**src/rtl/iir2_ctrl_if.sv**
```systemverilog
// ---------------------------------------------------------------------------
// iir2_ctrl_if
//   Generic valid/ready sample stream used on both sides of iir2_ctrl.
//   Signals:
//     valid  producer -> consumer   sample present
//     ready  consumer -> producer   sample accepted when valid & ready
//     data   producer -> consumer   sample value (W bits, two's complement)
//   Modports:
//     master  producer side (drives valid/data, observes ready)
//     slave   consumer side (observes valid/data, drives ready)
// ---------------------------------------------------------------------------
interface iir2_ctrl_if #(
    parameter int W = 32
) ();
    logic                valid;
    logic                ready;
    logic signed [W-1:0] data;

    modport master (output valid, output data, input ready);
    modport slave  (input valid, input data, output ready);
endinterface

```
**src/rtl/iir2_ctrl.sv**
```systemverilog
// ---------------------------------------------------------------------------
// iir2_ctrl
//   Sequencer in front of one iir2 filter instance. Accepts input samples on
//   a valid/ready stream, paces them into the filter no faster than one every
//   SAMPLE_GAP cycles, applies coefficient updates only between samples,
//   drives the filter clear pulse and buffers each filter output in a
//   one-entry register for a backpressured consumer.
//
//   Optional feature (compile-time macro IIR2_CTRL_WARMUP_EN):
//     discard the first WARMUP filter outputs after reset or a soft clear.
//
//   Ports:
//     clk, rstx                 clock, asynchronous active-low reset
//     soft_clear                pulse: abort and clear the filter state
//     coeff_update              pulse: capture cfg_* into the shadow regs
//     cfg_is_1st_order          order select to shadow
//     cfg_coeff_a1/a2           coefficients to shadow
//     s   (slave stream)        input samples   (width DDY+DPR+CPR+1)
//     m   (master stream)       output samples  (width DDY+DPR+3)
//     f_clear                   to iir2 clear
//     f_is_1st_order            to iir2 order select
//     f_coeff_a1/a2             to iir2 coefficients
//     f_data_in_valid/f_data_in to iir2 sample input
//     f_data_out_valid/f_data_out from iir2 sample output
//     busy                      FSM active or coefficient update pending
// ---------------------------------------------------------------------------
module iir2_ctrl #(
    parameter int CPR        = 8,
    parameter int CDY        = 1,
    parameter int DPR        = 25,
    parameter int DDY        = 4,
    parameter int SAMPLE_GAP = 18,
    parameter int WARMUP     = 2
) (
    input  logic                          clk,
    input  logic                          rstx,
    input  logic                          soft_clear,
    input  logic                          coeff_update,
    input  logic                          cfg_is_1st_order,
    input  logic signed [CDY+CPR:0]       cfg_coeff_a1,
    input  logic signed [CDY+CPR:0]       cfg_coeff_a2,
    iir2_ctrl_if.slave                    s,
    iir2_ctrl_if.master                   m,
    output logic                          f_clear,
    output logic                          f_is_1st_order,
    output logic signed [CDY+CPR:0]       f_coeff_a1,
    output logic signed [CDY+CPR:0]       f_coeff_a2,
    output logic                          f_data_in_valid,
    output logic signed [DDY+DPR+CPR:0]   f_data_in,
    input  logic                          f_data_out_valid,
    input  logic signed [DDY+DPR+2:0]     f_data_out,
    output logic                          busy
);
    localparam int CW  = CDY + CPR + 1;
    localparam int DIW = DDY + DPR + CPR + 1;
    localparam int DOW = DDY + DPR + 3;

    if (SAMPLE_GAP < 3 || SAMPLE_GAP > 255 || WARMUP < 0 || WARMUP > 255) begin : g_bad_param
        $error("iir2_ctrl: SAMPLE_GAP must be 3..255 and WARMUP 0..255");
    end

    typedef enum logic [1:0] {
        S_IDLE = 2'd0,
        S_GAP  = 2'd1,
        S_CLR  = 2'd2
    } state_t;

    state_t                r_state;
    logic [7:0]            r_gap_cnt;
    logic                  r_coeff_pend;

    logic                  r_sh_1st;
    logic signed [CW-1:0]  r_sh_a1;
    logic signed [CW-1:0]  r_sh_a2;

    logic                  r_f_clear;
    logic                  r_f_1st;
    logic signed [CW-1:0]  r_f_a1;
    logic signed [CW-1:0]  r_f_a2;
    logic                  r_f_vld;
    logic signed [DIW-1:0] r_f_data;

    logic                  r_m_valid;
    logic signed [DOW-1:0] r_m_data;

    logic                  w_buf_free;
    logic                  w_s_ready;
    logic                  w_issue;
    logic                  w_apply;
    logic                  w_out_ok;
    logic                  w_capture;
    logic                  w_warm_busy;

    // A new sample may only be issued when the output buffer is empty or is
    // being drained this cycle; that guarantees its filter result, which
    // arrives a fixed latency later, always finds a free buffer.
    assign w_buf_free = ~r_m_valid | m.ready;
    assign w_s_ready  = (r_state == S_IDLE) & ~r_coeff_pend & ~soft_clear & w_buf_free;
    assign w_issue    = s.valid & w_s_ready;
    assign w_apply    = (r_state == S_IDLE) & r_coeff_pend & ~soft_clear;

    // Filter results are ignored while clearing and in the cycle a clear is
    // requested (the buffer is flushed on that edge anyway).
    assign w_out_ok   = f_data_out_valid & (r_state != S_CLR) & ~soft_clear;

`ifdef IIR2_CTRL_WARMUP_EN
    logic [7:0] r_warm;

    always_ff @(posedge clk or negedge rstx) begin
        if (!rstx) begin
            r_warm <= 8'(WARMUP);
        end else if (r_state == S_CLR) begin
            r_warm <= 8'(WARMUP);
        end else if (f_data_out_valid && r_warm != 8'd0) begin
            r_warm <= r_warm - 8'd1;
        end
    end

    assign w_warm_busy = (r_warm != 8'd0);
    assign w_capture   = w_out_ok & ~w_warm_busy;
`else
    assign w_warm_busy = 1'b0;
    assign w_capture   = w_out_ok;
`endif

    // Shadow coefficient registers; a second update before apply overwrites.
    always_ff @(posedge clk) begin
        if (coeff_update) begin
            r_sh_1st <= cfg_is_1st_order;
            r_sh_a1  <= cfg_coeff_a1;
            r_sh_a2  <= cfg_coeff_a2;
        end
    end

    // Sequencer FSM with registered filter-side outputs.
    always_ff @(posedge clk or negedge rstx) begin
        if (!rstx) begin
            r_state      <= S_IDLE;
            r_gap_cnt    <= 8'd0;
            r_coeff_pend <= 1'b0;
            r_f_clear    <= 1'b0;
            r_f_1st      <= 1'b0;
            r_f_a1       <= '0;
            r_f_a2       <= '0;
            r_f_vld      <= 1'b0;
            r_f_data     <= '0;
        end else begin
            r_f_vld   <= 1'b0;
            r_f_clear <= 1'b0;

            if (soft_clear) begin
                // Clear wins over everything; held high it keeps us in S_CLR.
                r_state   <= S_CLR;
                r_gap_cnt <= 8'd0;
                r_f_clear <= 1'b1;
            end else begin
                case (r_state)
                    S_IDLE: begin
                        if (r_coeff_pend) begin
                            r_f_1st <= r_sh_1st;
                            r_f_a1  <= r_sh_a1;
                            r_f_a2  <= r_sh_a2;
                        end else if (w_issue) begin
                            r_f_data  <= s.data;
                            r_f_vld   <= 1'b1;
                            r_gap_cnt <= 8'(SAMPLE_GAP - 1);
                            r_state   <= S_GAP;
                        end
                    end
                    S_GAP: begin
                        r_gap_cnt <= r_gap_cnt - 8'd1;
                        if (r_gap_cnt == 8'd1) begin
                            r_state <= S_IDLE;
                        end
                    end
                    S_CLR: begin
                        r_state <= S_IDLE;
                    end
                    default: begin
                        r_state <= S_IDLE;
                    end
                endcase
            end

            // A fresh update in the apply cycle stays pending for the next one.
            r_coeff_pend <= coeff_update | (r_coeff_pend & ~w_apply);
        end
    end

    // One-entry output buffer; flushed by a clear.
    always_ff @(posedge clk or negedge rstx) begin
        if (!rstx) begin
            r_m_valid <= 1'b0;
            r_m_data  <= '0;
        end else if (soft_clear || r_state == S_CLR) begin
            r_m_valid <= 1'b0;
        end else if (w_capture) begin
            r_m_valid <= 1'b1;
            r_m_data  <= f_data_out;
        end else if (m.ready) begin
            r_m_valid <= 1'b0;
        end
    end

    assign s.ready         = w_s_ready;
    assign m.valid         = r_m_valid;
    assign m.data          = r_m_data;
    assign f_clear         = r_f_clear;
    assign f_is_1st_order  = r_f_1st;
    assign f_coeff_a1      = r_f_a1;
    assign f_coeff_a2      = r_f_a2;
    assign f_data_in_valid = r_f_vld;
    assign f_data_in       = r_f_data;
    assign busy            = (r_state != S_IDLE) | r_coeff_pend | w_warm_busy;

endmodule

```
**src/flat_wrapper.sv**
```systemverilog
// flat-port wrapper written by rule: the top's interface ports become plain ports
module iir2_ctrl_flat 
#(
    parameter int CPR        = 8,
    parameter int CDY        = 1,
    parameter int DPR        = 25,
    parameter int DDY        = 4,
    parameter int SAMPLE_GAP = 18,
    parameter int WARMUP     = 2
)
  (clk, rstx, soft_clear, coeff_update, cfg_is_1st_order, cfg_coeff_a1, cfg_coeff_a2, f_clear, f_is_1st_order, f_coeff_a1, f_coeff_a2, f_data_in_valid, f_data_in, f_data_out_valid, f_data_out, busy, s_valid, s_data, s_ready, m_valid, m_data, m_ready);
  iir2_ctrl_if #(.W((DDY + DPR + CPR + 1))) s_i ();
  iir2_ctrl_if #(.W((DDY + DPR + 3))) m_i ();
  input  logic clk;
  input  logic rstx;
  input  logic soft_clear;
  input  logic coeff_update;
  input  logic cfg_is_1st_order;
  input  logic signed [CDY+CPR:0] cfg_coeff_a1;
  input  logic signed [CDY+CPR:0] cfg_coeff_a2;
  output logic f_clear;
  output logic f_is_1st_order;
  output logic signed [CDY+CPR:0] f_coeff_a1;
  output logic signed [CDY+CPR:0] f_coeff_a2;
  output logic f_data_in_valid;
  output logic signed [DDY+DPR+CPR:0] f_data_in;
  input  logic f_data_out_valid;
  input  logic signed [DDY+DPR+2:0] f_data_out;
  output logic busy;
  input wire logic [$bits(s_i.valid)-1:0] s_valid;
  input wire logic [$bits(s_i.data)-1:0] s_data;
  output wire logic [$bits(s_i.ready)-1:0] s_ready;
  output wire logic [$bits(m_i.valid)-1:0] m_valid;
  output wire logic [$bits(m_i.data)-1:0] m_data;
  input wire logic [$bits(m_i.ready)-1:0] m_ready;
  assign s_i.valid = s_valid;
  assign s_i.data = s_data;
  assign s_ready = s_i.ready;
  assign m_valid = m_i.valid;
  assign m_data = m_i.data;
  assign m_i.ready = m_ready;
  iir2_ctrl #(.CPR(CPR), .CDY(CDY), .DPR(DPR), .DDY(DDY), .SAMPLE_GAP(SAMPLE_GAP), .WARMUP(WARMUP)) u_core (.clk(clk), .rstx(rstx), .soft_clear(soft_clear), .coeff_update(coeff_update), .cfg_is_1st_order(cfg_is_1st_order), .cfg_coeff_a1(cfg_coeff_a1), .cfg_coeff_a2(cfg_coeff_a2), .s(s_i), .m(m_i), .f_clear(f_clear), .f_is_1st_order(f_is_1st_order), .f_coeff_a1(f_coeff_a1), .f_coeff_a2(f_coeff_a2), .f_data_in_valid(f_data_in_valid), .f_data_in(f_data_in), .f_data_out_valid(f_data_out_valid), .f_data_out(f_data_out), .busy(busy));
endmodule
```
**config.mk**
```make
export PLATFORM = ihp-sg13g2
export DESIGN_NAME = iir2_ctrl_flat
export DESIGN_NICKNAME = d
export VERILOG_FILES = /design/src/rtl/iir2_ctrl_if.sv /design/src/rtl/iir2_ctrl.sv /design/src/flat_wrapper.sv
export SDC_FILE = /design/constraint.sdc
export NUM_CORES = 1
export LEC_CHECK = 0
export ABC_AREA = 1
export BUFFER_PORTS_ARGS = -buffer_cell sg13g2_buf_2
export CORE_AREA = 20 20 153 156
export CTS_CLUSTER_DIAMETER = 200
export DETAILED_ROUTE_END_ITERATION = 10
export DIE_AREA = 0 0 173 176
export PLACE_DENSITY = 0.88
export SYNTH_ARGS = -nofsm -noshare
export SYNTH_HDL_FRONTEND = slang
export SYNTH_SLANG_ARGS = --single-unit
```
**constraint.sdc**
```tcl
create_clock -name clk -period 1.9 [get_ports clk]
set_input_delay 0.285 -clock clk [delete_from_list [all_inputs] [get_ports clk]]
set_output_delay 0.285 -clock clk [all_outputs]
set_load 0.005 [all_outputs]
```
---- After elaboration in Yosys (flattened, before gate mapping) ----
Cells that the tools add are included.
storage, ports and cells
  register bits ........................... 126
  output and inout bits ................... 96
operators by class
  muxes and demuxes ....................... 17
  bitwise logic cells ..................... 17
  reduce and logical (&&, ||, !) cells .... 10
  equality and inequality tests ........... 7
  add/subtract/negate cells ............... 1
operators with widths
  operator                                                                  number
  8-bit 2-to-1 mux                                                          3
  8-bit case mux with 2 select lines                                        1
  1-bit AND                                                                 9
  3-bit AND reduction                                                       3
  8-bit by 1-bit == test with 1-bit output (second input constant)          1
  1-bit 2-to-1 mux                                                          8
  2-bit 2-to-1 mux                                                          4
  8-bit by 1-bit subtractor with 8-bit output (second input constant)       1
  3-bit by 2-bit inequality test with 1-bit output (second input constant)  2
  3-bit nonzero test                                                        2
  1-bit inverter                                                            5
  2-bit case mux with 2 select lines                                        1
  4-bit AND reduction                                                       1
  3-bit inequality test (second input constant)                             1
  1-bit OR                                                                  3
  2-bit by 1-bit == test with 1-bit output (second input constant)          1
  2-bit == test (second input constant)                                     1
  2-bit logical NOT                                                         1
  2-bit inequality test (second input constant)                             1
  2-bit AND reduction                                                       1
  2-bit nonzero test                                                        1
  1-bit logical OR                                                          1

---- Longest topological paths before layout ----
  word-level depth ........................ 9
  mapped depth ............................ 8
  depth with buffers taken out ............ 8

---- Worst setup path after synthesis ----
No wires, ideal clock.
  kind .................................... input-to-reg
  start point ............................. in soft_clear
  end point ............................... reg u_core.r_m_data[0] (netlist: u_core.m.data[0])
  arrival time ............................ 0.841 ns
  path slack .............................. 0.937 ns
  cell stages on the path ................. 5
  path through ............................ inv_1 nand3_1 buf_1 buf_2 mux2_1
between the ends
  longest elaborated chain between the ends .. 3
RTL lines
  item                                                                 RTL line            source
  start, declared                                                      flat_wrapper.sv:16  input logic soft_clear;
  1-bit inverter (no source line) or 1-bit logical OR (tied branches)  -
  1-bit AND or 1-bit inverter (tied branches)                          -
  2-bit AND reduction (no source line) (*)                             -
  end signal, assigned                                                 iir2_ctrl.sv:199    r_m_data <= f_data_out;
  end, declared                                                        iir2_ctrl.sv:84     logic signed [DOW-1:0] r_m_data;
Mark *: on every way between the ends. The rest lies on a longest branch, timed or not.
A chain may end at the register's enable or synchronous reset.

---- Worst setup path in the final report ----
  start point ............................. in soft_clear
  end point ............................... out s_ready
between the ends
  longest elaborated chain between the ends .. 3
RTL lines
  item                             RTL line            source
  1-bit inverter (no source line)  -
  1-bit AND (2 in series)          iir2_ctrl.sv:98     assign w_s_ready = (r_state == S_IDLE) & ~r_coeff_pend & ~soft_clear & w_buf_free;
  end, declared                    flat_wrapper.sv:32  output wire logic [$bits(s_i.ready)-1:0] s_ready;
Every way passes these cells.

==> results.toml <==
[setup_path]
cp.arrival_ns = 1.13
slowest_stage = "dlygate4sd3_1"
critical-path-max-stage-delay_ns = 0.36
start_kind = "primary input"
crit_top_cell = "buf_2"
crit_chain = "dlygate4sd3_1 -> buf_2 -> inv_1 -> nand2_2 -> nor2_2 -> buf_2"
crit_type = "in -> out"
cp.required_ns = 1.62
end_kind = "primary output"
crit_fanout = 6

[power]
powerDensity_nw_per_um2 = 588
ir_drop_v = 0.0102
p_leak_nw = 432

[clock_network]
clock_path_buffers = 3
cts.htree.levels = 5
clkSinkCount = 126
cts.repair.resized = 0
clkTransAtPathRegs_ns = 0.04
cts_buffers = 49
cts_tree = "built"
cts_setup_buffers = 0
cts-root-buf = "buf_4"
clock_latency_ns = 0.42

[synthesis]
synth_seq_cells = 126
synth_simple_gate_area_frac = 0.106
syn_inst = 479
yosys-mux-area-fraction = 0.0631
synth_seq_area_share = 0.671
synth_top_area_share = 0.671
synth.distinct_cells = 20
synthXorXnorAreaFrac = 0.00158
netlist_top_cells_area = "dfrbpq_1, o21ai_1, nand2_1"
yosys_warnings = 1
synth_comb_area_leader = "simple AND/OR/NAND/NOR gates"
synth_top_area_cell = "dfrbpq_1"
synth_area_per_cell_um2 = 19.2
synth_area_um2 = 9200
synth_compound_area_frac = 0.0925

[sta]
worst_pin_slew_ns = 0.413
skew_ns = 0.0119
rsz0062_at_grt = "false"
drv_fanout = 1
report.final.slew_viol_count = 0
clock.fmax_ghz = 0.707
layout_min_cycle_time_ns = 1.41
post-route-period-util = 0.744
setup_violations = 0
slew_headroom = 0.835
fin_tns_setup_ns = 0
final-hold-violation-count = 0
finalWorstSetupSlack_ns = 0.486

[grt]
grt_pass1_vias = 4302
antenna_found_initial = 0
grt_usage = 0.0890
gr-total-overflow = 0
grt_pass1_wl_mm = 30.4
grt_max_degree = 17

[status]
status = "complete, but fails checks"
violations = "fanout limit"

[floorplan]
core.rowCount = 35
ios = 194
die_area_um2 = 30400
die_x_um = 173
n_tap_cell = 0
dieHeight_um = 176
start_util = 0.525
core_area_um2 = 17500

[drt]
dr.pass1.iters = 4
final_antenna_net_count = 0
vias = 4093
drt_iter0_markers = 227
finalWirelength_mm = 20.2
via_per_inst = 5.29
drcViolationCount = 0
wire_per_inst_um = 26.1

[placement]
io_buffers = 193
gp_congestion = 0.641
place_hpwl_mm = 16.1
place_ws_ns = 0.535

[finish]
finalNetCount = 871
final_core_util = 0.695
drive_gt1_frac = 0.318
syn_to_final_growth_pct = 32.4
diodes = 0

[worst_hold_path]
min_path_type = "in -> reg"

[flow_run]
drv_cap = 0
## cell usage in the layout, fill, tap and decap left out, drive strengths merged
cell type and instances:
mux2 32, nor3 2, nand2 110, a21oi 3
xnor2 1, dlygate4sd3 4, inv 76, o21ai 88
nor2 9, nand3 5, nand2b 1, a21o 2
buf 290, dfrbpq 126, tiehi 21, nor2b 3
## per-stage QoR
step	power (mW)	std cells	instance area [um^2]	hold WS [ns]
after floorplan	4.61	499	9350	0.274
after CTS	7.18	770	12100	0.0130
after global placement	5.13	718	11300	0.279
after global routing	7.43	773	12200	0.00634
after detailed placement	5.17	718	11300	0.280
final	7.16	773	12200	0.0307
## final timing paths
kind                                                  start                          endpoint  slack [ns]  cells past startpoint
max reg2reg                   u_core.r_state[1]$_DFFE_PN0P_  u_core.f_coeff_a1[1]$_DFFE_PN0P_        0.66                      7
min in group asynchronous                              rstx  u_core.f_data_in[14]$_DFFE_PN0P_        0.09                      1
min                                         cfg_coeff_a2[9]       u_core.r_sh_a2[9]$_DFFE_PP_        0.03                      3
min reg2reg                u_core.f_coeff_a2[5]$_DFFE_PN0P_  u_core.f_coeff_a2[5]$_DFFE_PN0P_        0.29                      2
max                                              soft_clear                           s_ready        0.49                      6
max in group asynchronous                              rstx  u_core.f_data_in[31]$_DFFE_PN0P_        1.28                      3
## state kept, by name, indices dropped and copies added, names as in the netlist
register                flops
u_core.r_sh_a2             10
u_core.f_is_1st_order       1
u_core.r_coeff_pend         1
u_core.f_coeff_a1          10
u_core.f_data_in           38
u_core.m.data              32
u_core.r_state              2
u_core.r_gap_cnt            8
u_core.r_sh_1st             1
u_core.f_coeff_a2          10
u_core.f_clear              1
u_core.r_sh_a1             10
u_core.f_data_in_valid      1
u_core.m.valid              1
## cell families (layout without fill, tap and decap cells)
| logic type | count (synthesis) | after routing |
|---|---|---|
| xor+xnor | 1 | 1 |
| simple gates | 130 | 130 |
| compound gates | 93 | 93 |
| other cells | 1 | 21 |
| buf+inv | 96 | 370 |
| flops | 126 | 126 |
| mux | 32 | 32 |
## repair_timing
item                                    in CTS  in global routing
endpoints found under the setup margin       0                  0
endpoints found under the hold margin        2                  3
hold buffers                                 1                  3
## report_power, final
part	internal, mW	switching, mW	total, mW
Combinational	0.431	0.392	0.823
Clock	1.25	0.769	2.02
Sequential	4.16	0.161	4.32
## Yosys cell counts
cell	n
buf_1	15
mux2_1	32
nor2_2	1
nand3_1	5
nor2b_1	2
tiehi	1
dfrbpq_1	126
nor2b_2	1
buf_2	3
nor2_1	8
nor3_1	2
o21ai_1	88
xnor2_1	1
buf_4	4
nand2_1	108
nand2_2	2
inv_1	74
a21o_1	2
a21oi_1	3
nand2b_1	1
## area by class of cell
class	count	area (um^2)
clock buffer	49	856
inverter	74	403
timing repair buffer	245	2160
multi-input combinational	256	2420
fill	754	5340
tie	21	152
clock inverter	2	10.9
sequential	126	6170
## per-layer routing
| layer | track usage | wire length, um | vias up |
|---|---|---|---|
| Metal5 | 0 | 48 | - |
| Metal4 | 0 | 295 | 4 |
| Metal3 | 0.158 | 9940 | 70 |
| Metal2 | 0.202 | 9900 | 1837 |
| Metal1 | - | - | 2182 |
## critical path, delay by kind of cell
family                 cells  cell delay (ns)
buffers and inverters      4             0.65
AND/OR/NAND/NOR            2             0.19
No activity file was read; power rests on OpenSTA's default activity.
